**src/rtl/instr_fetch_unit.sv**
```systemverilog
// Instruction fetch/sequencing stage: holds the PC, fetches one instruction per step,
// presents its opcode to the decoder and applies the decoder's jump/halt outcome.
module instr_fetch_unit #(
   parameter int unsigned        ADDR_W   = 8,
   parameter int unsigned        INSTR_W  = 32,
   parameter logic [ADDR_W-1:0]  RESET_PC = '0
) (
   input  logic               clk,
   input  logic               rst,
   input  logic               start,
   output logic               imem_req,
   output logic [ADDR_W-1:0]  imem_addr,
   input  logic [INSTR_W-1:0] imem_rdata,
   input  logic               imem_ready,
   output logic [INSTR_W-1:0] instr,
   output logic [7:0]         opcode,
   output logic               instr_valid,
   input  logic               exec_done,
   input  logic               jump_enable,
   input  logic [ADDR_W-1:0]  jump_target,
   input  logic               finaliza_execucao,
   output logic [ADDR_W-1:0]  pc,
   output logic               halted
);

   typedef enum logic [1:0] {StIdle, StFetch, StIssue, StHalt} state_e;

   state_e             state_q, state_d;
   logic [ADDR_W-1:0]  pc_q, pc_d;
   logic [INSTR_W-1:0] instr_q, instr_d;

   always_ff @(posedge clk or negedge rst) begin
      if (!rst) begin
         state_q <= StIdle;
         pc_q    <= RESET_PC;
         instr_q <= '0;
      end else begin
         state_q <= state_d;
         pc_q    <= pc_d;
         instr_q <= instr_d;
      end
   end

   always_comb begin
      state_d = state_q;
      pc_d    = pc_q;
      instr_d = instr_q;
      unique case (state_q)
         StIdle: begin
            if (start) state_d = StFetch;
         end
         StFetch: begin
            if (imem_ready) begin
               instr_d = imem_rdata;
               state_d = StIssue;
            end
         end
         StIssue: begin
            // Halt wins over jump; pc stays on the halting instruction.
            if (exec_done) begin
               if (finaliza_execucao) begin
                  state_d = StHalt;
               end else begin
                  state_d = StFetch;
                  pc_d    = jump_enable ? jump_target : pc_q + ADDR_W'(1);
               end
            end
         end
         StHalt: begin
            state_d = StHalt;
         end
      endcase
   end

   // All outputs decode from registers only.
   assign imem_req    = (state_q == StFetch);
   assign imem_addr   = pc_q;
   assign instr_valid = (state_q == StIssue);
   assign halted      = (state_q == StHalt);
   assign instr       = instr_q;
   assign opcode      = instr_q[INSTR_W-1 -: 8];
   assign pc          = pc_q;

endmodule

```
**config.mk**
```make
export PLATFORM = ihp-sg13g2
export DESIGN_NAME = instr_fetch_unit
export DESIGN_NICKNAME = d
export VERILOG_FILES = /design/src/rtl/instr_fetch_unit.sv
export SDC_FILE = /design/constraint.sdc
export NUM_CORES = 1
export LEC_CHECK = 0
export BUFFER_PORTS_ARGS = -buffer_cell sg13g2_buf_2
export CAP_MARGIN = 20
export CORE_UTILIZATION = 46
export DETAILED_ROUTE_END_ITERATION = 10
export GPL_ROUTABILITY_DRIVEN = 0
export HOLD_SLACK_MARGIN = 0.05
export PLACE_DENSITY = 0.92
export SYNTH_ARGS = -nofsm -noshare
export SYNTH_HDL_FRONTEND = slang
export SYNTH_SLANG_ARGS = --single-unit
```
**constraint.sdc**
```tcl
create_clock -name clk -period 1.1 [get_ports clk]
set_clock_uncertainty 0.05 [all_clocks]
set_input_delay 0.055 -clock clk [delete_from_list [all_inputs] [get_ports clk]]
set_output_delay 0.055 -clock clk [all_outputs]
set_load 0.02 [all_outputs]
```
==> key figures, run 1 <==
Logic synthesis
  – Seq/Total Area, Yosys: 60.51%
  – Cells after synthesis: ~160
  – Avg Inst Size Synth: roughly 22 sq um
  – Yosys reg bits: 42
  – Area of the mapped netlist: 3400 sq um
  – Cell variety after synth: 25
  – YS warnings: 1
  – Post-Synthesis Net Count: between 200 and 250

Setup path
  – Startpoint Class: flop
  – Crit path max fanout: 7
  – CP Data Arrival Time: 1.06 ns
  – Crit path kind: reg2reg
  – CP Data Required Time: 1.15 ns
  – Crit end category: flop

Final layout
  – Fraction of layout cells with a size suffix above 1: roughly two fifths
  – Fin nets: 362
  – Multi-input gate area: around 1100 sq um
  – Filler cell count in the final layout: about 280
  – Utilization after layout: around 73%
  – Commonest non-fill, non-tap cells in the layout: buf_2 (110), dfrbpq_1 (42), dlygate4sd3_1 (41)
  – Most common cell after layout, fill and taps aside: buf_2
  – Storage cell area: roughly 2100 sq um
  – Area Overhead vs Synth: 52.45%
  – Layout Cells excl Fill: roughly 320
  – Antenna cells: 0

Floorplan
  – Die Area: between 10000 and 15000 sq um
  – Core Rows: 22
  – Initial Utilization: between 40% and 50%
  – Core footprint: just over 7000 sq um
  – Die Wd: approximately 120 um
  – IO Pins: between 100 and 150
  – Die Height: 121.0 um
  – Tap Cells: 0

Outcome
  – Status: complete, no violations

Power
  – Psw: 1.669 mW
  – Sequential Power Share: roughly 56%
  – Worst vdd ir: approximately 8500 uV
  – Comb power frac: between 30% and 40%
  – Static Leak: between 150 and 200 nW
  – Pwr dens: 1123 nW/um^2
  – Int Pwr: 4.150 mW
  – Clock Power Share: between 10% and 20%
  – Sw Share: around 29%

STA
  – Fin crit period: 1.012 ns
  – Slew of the pin with the lowest slew margin: ~0.23 ns
  – Minimum hold slack: between 0.07 and 0.08 ns
  – Max-fanout violation count: 0
  – Max Fclk: ~990 MHz
  – Headroom to the max-slew limit: about nine tenths
  – Finish-stage setup viols: 0
  – Unrepaired setup endpoints after global routing: true
  – Max-slew violations: 0
  – Final period utilization: roughly 92%
  – Final hold viol count: 0

CTS
  – H-tree depth: 3
  – Clock Path Buffers: 2
  – CTS root buffer: buf_4
  – # clock sinks: between 40 and 50
  – CTS tree: done
  – Worst-Skew Late Latency: about 0.22 ns
  – Clock transition at path regs: 0.04 ns
  – CTS Buf Count: 9

Worst hold path
  – Worst min path class: in2reg

Route
  – DRC Markers: 0
  – 1st-iter DRT viols: roughly 110
  – TritonRoute pass-1 iters: 4
  – DRT antenna net count: 0
  – Vias: about 1700
  – Final WL: between 9000 and 10000 um
  – Vias/cell: 5.307
  – Routed WL per cell: ~28 um

Placed design
  – Dpl hpwl: between 6000 and 7000 um
  – PortBufs: between 100 and 150
  – Placed cells: between 200 and 300

Global routing
  – Vias in the first global route: 1727
  – Largest net degree at the start of global routing: 9
  – Total GRT Usage: under 10%
  – Initial antenna violation count: 0
  – Overflow after GRT: 0
  – First-pass GRT wire length: about 13000 um

Job
  – Max-cap viol count: 0
-- per-layer routing --
| metal | wire length, um | vias up | part of all wire (%) | GRT usage [%] |
|---|---|---|---|---|
| Metal3 | 3524 | 39 | 39 | 11.70 |
| Metal4 | 263 | 0 | 2.9 | 0.6869 |
| Metal1 | - | 893 | - | - |
| Metal5 | 0 | - | 0 | 0 |
| Metal2 | 5259 | 761 | 58 | 23.32 |
-- kinds of logic after synthesis --
kind of cell	after synthesis	share of synthesized area [%]
compound gates	22	6.081
buf+inv	28	6.404
flops	42	60.51
mux	33	17.61
simple gates	32	9.392
-- cell type report --
cell class	instances	share of cell area, %
Sequential cell	42	39.69
Timing Repair Buffer	169	34.83
Multi-Input combinational cell	87	21.70
Clock buffer	9	2.520
Clock inverter	6	0.6300
Inverter	6	0.6300
-- registers in the layout, summed over array words and instances, names as in the netlist --
| register | flops |
|---|---|
| state_q | 2 |
| imem_addr | 8 |
| instr | 32 |
-- power by group through the flow --
stage                     logic, mW  clock network (mW)  registers [mW]
after floorplan               0.600                   0            3.59
after global placement         1.77                   0            3.21
after detailed placement       1.81                   0            3.24
after CTS                      1.91               0.665            3.22
after global routing           2.04               0.717            3.29
final                          1.92               0.655            3.24
-- final timing paths --
kind / startpoint / end / slack (ns) / cells past startpoint
min in group asynchronous: rst / instr[17] / 0.39 / 2
min reg2reg: instr[2] / instr[2] / 0.27 / 1
max: state_q[0] / instr[7] / 0.09 / 4
max reg2reg: state_q[0] / instr[7] / 0.09 / 4
min: jump_target[4] / imem_addr[4] / 0.07 / 4
max in group asynchronous: rst / instr[28] / 0.26 / 4
-- cell usage after synthesis --
cell / n / area [sq um]
a21o_1: 1 / 12.70
a21oi_1: 6 / 54.43
a22oi_1: 2 / 21.70
and2_1: 3 / 27.22
and4_2: 1 / 16.33
buf_1: 17 / 123.4
buf_2: 2 / 18.14
buf_4: 3 / 43.55
dfrbpq_1: 42 / 2058
inv_1: 6 / 32.66
mux2_1: 33 / 598.8
nand2_1: 3 / 21.77
nand2_2: 1 / 10.89
nand2b_1: 4 / 36.29
nand2b_2: 1 / 14.52
nand3_1: 7 / 63.50
nand4_1: 3 / 32.66
nor2_1: 2 / 14.52
nor2_2: 1 / 10.89
nor2b_2: 1 / 12.70
nor3_1: 1 / 9.072
nor4_1: 1 / 10.89
o21ai_1: 13 / 117.9
or2_1: 1 / 9.072
or4_1: 2 / 29.03
-- repair_timing --
| item | 4_1_cts | 5_1_grt |
|---|---|---|
| hold endpoints to repair | 46 | 0 |
| endpoints found under the setup margin | 0 | 27 |
| setup buffers | 0 | 2 |
| hold buffers | 41 | 0 |
| resized for setup | 0 | 1 |
-- metrics by stage --
step           power [mW]  setup TNS [ns]  setup slack (ns)  area [sq um]
2_1_floorplan       4.191               0           0.06521          3400
3_3_place_gp        4.980               0            0.1409          4331
3_5_place_dp        5.048               0           0.07175          4331
4_1_cts             5.790               0           0.04642          5164
5_1_grt             6.051       -0.008362         -0.004080          5184
6_report            5.819               0           0.08753          5184
-- worst max-delay path, stage by stage (launching register included) --
cell	delay [ns]
dfrbpq_1	0.23
nor2b_2	0.15
nand2_2	0.12
buf_1	0.17
mux2_1	0.17
No activity file was read; power rests on OpenSTA's default activity.
==> run 2, diff against run 1 <==
--- a/config.mk
+++ b/config.mk
@@ -11,7 +11,7 @@
 export DETAILED_ROUTE_END_ITERATION = 10
 export GPL_ROUTABILITY_DRIVEN = 0
 export HOLD_SLACK_MARGIN = 0.05
-export PLACE_DENSITY = 0.92
+export PLACE_DENSITY = 0.78
 export SYNTH_ARGS = -nofsm -noshare
 export SYNTH_HDL_FRONTEND = slang
 export SYNTH_SLANG_ARGS = --single-unit
==> run 2 against run 1 <==
Critical endpoint is now instr[26]. Register-to-register slack hardly changed. Fmax down 0.27%. First-iteration DRC count shrank 19%. Worst hold slack worse by 0.012 ns. Cell area about the same. Flip-flop and latch count unchanged. Global-route usage shrank 0.16 points. Combinational power about the same. Highest routed layer unchanged. Largest power group unchanged.
==> key figures, run 2 (synthesis gave the netlist of run 1 again) <==
Setup path
  – CP startpoint: state_q[0]
  – CP Data Arrival Time: 1.08 ns
  – Crit end category: flop
  – Worst Reg-to-Reg Cells: 4
  – Reg2reg end: instr[26]
  – Reg-to-reg startpoint: state_q[0]
  – Worst R2R Setup Slack: ~0.085 ns
  – Slowest CP cell: dfrbpq_1
  – Buf/Inv on CP: 1
  – CP Data Required Time: 1.16 ns
  – Crit path kind: reg2reg
  – Crit-path leading delay family: simple AND/OR/NAND/NOR gates
  – Startpoint Class: flop
  – Crit path to: instr[26]
  – Crit path max fanout: 8
  – CP cell instances: nor2b_2 > nand2_2 > buf_1 > mux2_1
  – Crit path depth: 4
  – Max incr delay on CP: between 0.2 and 0.25 ns

STA
  – Unrepaired setup endpoints after global routing: false
  – Finish-stage setup viols: 0
  – Fin crit period: between 1 and 1.5 ns
  – Max-slew violations: 0
  – Setup ws final: 0.08482 ns
  – Max Fclk: ~990 MHz
  – Headroom to the max-slew limit: 91.12%
  – Fin Setup TNS: 0 ns
  – Slew of the pin with the lowest slew margin: approximately 0.22 ns
  – Final period utilization: 92.29%
  – Final hold viol count: 0
  – Max-fanout violation count: 0

Floorplan
  – Core Rows: 22
  – Tap Cells: 0
  – Die Wd: 121.0 um
  – Die Area: 14640 sq um
  – Initial Utilization: 47.85%
  – Die Height: 121.0 um
  – IO Pins: roughly 110
  – Core footprint: slightly above 7000 sq um

Route
  – Routed WL per cell: 27.96 um
  – 1st-iter DRT viols: 88
  – Vias/cell: roughly 5.4
  – TritonRoute pass-1 iters: 4
  – Metal4 WL post-DR: 330 um
  – Final WL: about 8900 um
  – Metal2 WL: between 4000 and 5000 um
  – DRT antenna net count: 0
  – Vias: roughly 1700
  – DRC Markers: 0
  – Metal3 wire length: approximately 3800 um

Outcome
  – Status: complete, no violations

Global routing
  – Grt peak-use layer: Metal2
  – Overflow after GRT: 0
  – Metal4 Resource Use GR: 0.2617%
  – First-pass GRT wire length: ~13000 um
  – Largest net degree at the start of global routing: 9
  – Metal2 Track Usage GR: between 20% and 30%
  – Initial antenna violation count: 0
  – Metal3 GRT Util: between 10% and 20%
  – Total GRT Usage: 8.392%
  – Vias in the first global route: between 1500 and 2000

CTS
  – # clock sinks: 42
  – Clock transition at path regs: 0.05 ns
  – CTS Buf Count: 9
  – CTS root buffer: buf_4
  – Clock Path Buffers: 2
  – Postcts setup bufs: 0
  – H-tree depth: 3
  – Worst-Skew Late Latency: 0.23 ns
  – CTS tree: done

Final layout
  – Commonest non-fill, non-tap cells in the layout: buf_2 (105), dlygate4sd3_1 (43), dfrbpq_1 (42)
  – Antenna cells: 0
  – Fraction of layout cells with a size suffix above 1: approximately 37%
  – Filler cell count in the final layout: around 280
  – Area Overhead vs Synth: 52.51%
  – Fin nets: around 360
  – Max reg flops: 32
  – Utilization after layout: around 73%
  – Most common cell after layout, fill and taps aside: buf_2

Job
  – Max-cap viol count: 0

Placed design
  – PortBufs: 105
  – DP Worst Slack: ~0.10 ns
  – Dpl hpwl: 6276 um

Power
  – Static Leak: 174.7 nW
  – Worst vdd ir: just under 8000 uV
  – Pwr dens: 1123 nW/um^2

Worst hold path
  – Worst min path class: in2reg
## run 2: worst min path at each step
| stage | to | from | cells past startpoint | slack, ns |
|---|---|---|---|---|
| 2_1_floorplan | imem_addr[0] | rst | 0 | 0.10 |
| 3_3_place_gp | instr[6] | imem_rdata[6] | 2 | 0.20 |
| 3_5_place_dp | instr[14] | imem_rdata[14] | 2 | 0.20 |
| 4_1_cts | imem_addr[4] | jump_target[4] | 4 | 0.05 |
| 5_1_grt | state_q[0] | exec_done | 4 | 0.07 |
| 6_report | state_q[0] | exec_done | 4 | 0.06 |
## run 2: repair_timing
action                     in CTS  in global routing
hold endpoints to repair       42                  0
setup endpoints to repair       0                  0
hold buffers                   43                  0
gates resized for setup         0                  0
## run 2: metrics by stage
| stage | area, sq um | power [mW] | cells | hold slack, ns |
|---|---|---|---|---|
| global placement | 4320 | 5.001 | 261 | 0.1969 |
| global route | 5186 | 6.059 | 319 | 0.06865 |
| detailed placement | 4320 | 5.042 | 261 | 0.1989 |
| floorplan | 3400 | 4.191 | 157 | 0.1020 |
| finish | 5186 | 5.824 | 319 | 0.06285 |
| CTS | 5186 | 5.801 | 319 | 0.05198 |
## run 2: layout make-up
class,instances,area (sq um),area share [%]
clock inverters,6,32.66,0.6298
flip-flops and latches,42,2058,39.68
repair buffers,169,1807,34.85
clock buffers,9,130.6,2.519
multi-input cells,87,1125,21.69
inverters,6,32.66,0.6298
## run 2: worst register-to-register path: cells and delay by family (launching register included)
kind	cells	stage delay, ns
muxes	1	0.19
buffers and inverters	1	0.20
and+or+nand+nor	2	0.24
DFF	1	0.22
## run 2: routing by layer
metal / share of wire, % / vias to the layer above
Metal5: 0 / -
Metal4: 3.7 / 0
Metal1: - / 889
Metal2: 54 / 781
Metal3: 42 / 45
## run 2: power by group
| part | internal [mW] | switching (mW) | total, mW |
|---|---|---|---|
| logic | 0.884 | 1.04 | 1.93 |
| registers | 2.95 | 0.272 | 3.22 |
| clock network | 0.317 | 0.355 | 0.672 |
| total | 4.15 | 1.67 | 5.82 |
==> run 3, diff against run 2 <==
--- a/config.mk
+++ b/config.mk
@@ -12,6 +12,7 @@
 export GPL_ROUTABILITY_DRIVEN = 0
 export HOLD_SLACK_MARGIN = 0.05
 export PLACE_DENSITY = 0.78
+export SETUP_SLACK_MARGIN = 0.15
 export SYNTH_ARGS = -nofsm -noshare
 export SYNTH_HDL_FRONTEND = slang
 export SYNTH_SLANG_ARGS = --single-unit
==> run 3 against run 2 <==
Fmax grew 5.6%. Clock power grew 5.7%. Non-clock buffer count grew 8. Sequential share of layout area shrank 0.93 points. Combinational power grew 3%. Worst setup slack gained 0.054 ns. Routed wire length grew 13%. Clock-buffer cell count grew 1. Global-route usage grew 0.71 points. Worst hold slack lost 0.0012 ns. Cell count grew 2.8%. First-iteration DRC count grew 14%. Largest cell class unchanged. Largest power group unchanged.
==> key figures, run 3 (synthesis gave the netlist of run 1 again) <==
Final layout
  – Fin nets: 370
  – Commonest non-fill, non-tap cells in the layout: buf_2 (106), dlygate4sd3_1 (41), dfrbpq_1 (36)
  – Design Area, Final: about 5300 sq um
  – Area Overhead vs Synth: 56.99%
  – Most common cell after layout, fill and taps aside: buf_2
  – Max reg flops: 32
  – Fraction of layout cells with a size suffix above 1: between 40% and 50%
  – Antenna cells: 0

Setup path
  – Crit path kind: reg2reg
  – Max incr delay on CP: 0.20 ns
  – CP Data Required Time: between 1 and 1.5 ns
  – Crit-path leading delay family: simple AND/OR/NAND/NOR gates
  – Buf/Inv on CP: 1
  – Crit path max fanout: 4
  – Slowest CP cell: dfrbpq_2
  – CP cell instances: and4_2 > nand3_1 > buf_1 > nand3_1 > nand4_1
  – Startpoint Class: flop
  – Crit end category: flop
  – CP Data Arrival Time: a little over 1 ns
  – Most used cell along the critical path: nand3_1

STA
  – Setup ws final: between 0.1 and 0.15 ns
  – Max-fanout violation count: 0
  – Headroom to the max-slew limit: between 90% and 100%
  – Unrepaired setup endpoints after global routing: true
  – Fin Setup TNS: 0 ns
  – Fin crit period: a little under 1 ns
  – Final period utilization: 87.36%
  – Max Fclk: about 1000 MHz
  – Final hold viol count: 0
  – Finish-stage setup viols: 0
  – Slew of the pin with the lowest slew margin: about 0.24 ns
  – Minimum hold slack: around 0.062 ns
  – Max-slew violations: 0

Floorplan
  – Core Rows: 22
  – Tap Cells: 0
  – Die Wd: approximately 120 um
  – IO Pins: 106
  – Core footprint: approximately 7100 sq um
  – Die Height: around 120 um
  – Die Area: about 15000 sq um
  – Initial Utilization: a little under half

CTS
  – CTS root buffer: buf_4
  – CTS Buf Count: 9
  – H-tree depth: 3
  – Clock transition at path regs: around 0.05 ns
  – Clock Path Buffers: 2
  – Worst-Skew Late Latency: 0.23 ns
  – CTS tree: done
  – # clock sinks: 42

Route
  – TritonRoute pass-1 iters: 4
  – DRC Markers: 0
  – Vias/cell: 5.720
  – DRT antenna net count: 0
  – Vias: approximately 1900
  – Routed WL per cell: around 30 um
  – 1st-iter DRT viols: 100
  – Final WL: slightly above 10000 um

Power
  – Static Leak: 163.9 nW
  – Comb power frac: roughly a third
  – Psw: approximately 1.8 mW
  – Sequential Power Share: 54.7%
  – Power, Total: between 5 and 6 mW
  – Sw Share: between 20% and 30%
  – Int Pwr: ~4.2 mW
  – Pwr dens: about 1100 nW/um^2
  – Clock Power Share: between 10% and 20%
  – Worst vdd ir: between 8000 and 9000 uV

Global routing
  – Total GRT Usage: a little under a tenth
  – Initial antenna violation count: 0
  – First-pass GRT wire length: roughly 14000 um
  – Vias in the first global route: between 1500 and 2000
  – Overflow after GRT: 0
  – Largest net degree at the start of global routing: 9

Placed design
  – PortBufs: about 110
  – Dpl hpwl: ~6300 um
  – DP Worst Slack: 0.1117 ns
  – DP Area: 4302 sq um

Outcome
  – Status: complete, no violations

Worst hold path
  – Worst min path class: in2reg

Job
  – Max-cap viol count: 0
## run 3: changes by cell type in the layout (fill, tap and decap cells not counted), sizes merged
| cell | before | now |
|---|---|---|
| buf | 135 | 146 |
| dlygate4sd3 | 43 | 41 |
## run 3: per-stage QoR
step                std cells  util [%]
finish                    328     75.13
global route              328     75.13
CTS                       321     73.49
detailed placement        257     60.55
global placement          257     60.55
floorplan                 157         -
## run 3: worst paths after layout
check                                  start  depth (start not counted)            to  slack (ns)
worst max-delay path            imem_addr[0]                          5  imem_addr[6]        0.14
worst min-delay path             jump_enable                          4  imem_addr[2]        0.06
worst max register to register  imem_addr[0]                          5  imem_addr[6]        0.14
worst min register to register  imem_addr[1]                          2  imem_addr[1]        0.27
max in group asynchronous                rst                          3     instr[11]        0.31
min in group asynchronous                rst                          2     instr[24]        0.38
## run 3: tightest hold or removal path: stages
cell and delay (ns):
buf_2 0.08, nor3_1 0.05, a21oi_1 0.05, o21ai_1 0.06
## run 3: final cells by class
cell class / count / area [sq um]
sequential: 42 / 2068
clock buffer: 10 / 137.9
timing repair buffer: 177 / 1936
inverter: 6 / 32.66
clock inverter: 6 / 32.66
fill: 280 / 1767
multi-input combinational: 87 / 1130
## run 3: power groups by stage
stage / registers, mW / clock network (mW) / logic, mW
after floorplan: 3.61 / 0 / 0.600
after global placement: 3.25 / 0 / 1.74
after detailed placement: 3.28 / 0 / 1.75
after CTS: 3.23 / 0.692 / 1.91
after global routing: 3.31 / 0.779 / 2.11
final: 3.26 / 0.710 / 1.99
## run 3: per-layer routing
| metal | GRT usage [%] | wire (um) | up-vias |
|---|---|---|---|
| Metal1 | - | - | 907 |
| Metal2 | 25.19 | 5706 | 901 |
| Metal3 | 12.73 | 4083 | 68 |
| Metal4 | 0 | 268 | 0 |
| Metal5 | 0 | 0 | - |
## run 3: repair_timing
action / in CTS / in global routing
hold buffers: 40 / 1
endpoints found under the hold margin: 41 / 1
pin swaps: 4 / 4
setup buffers: 8 / 6
gates resized for setup: 7 / 8
endpoints found under the setup margin: 33 / 34
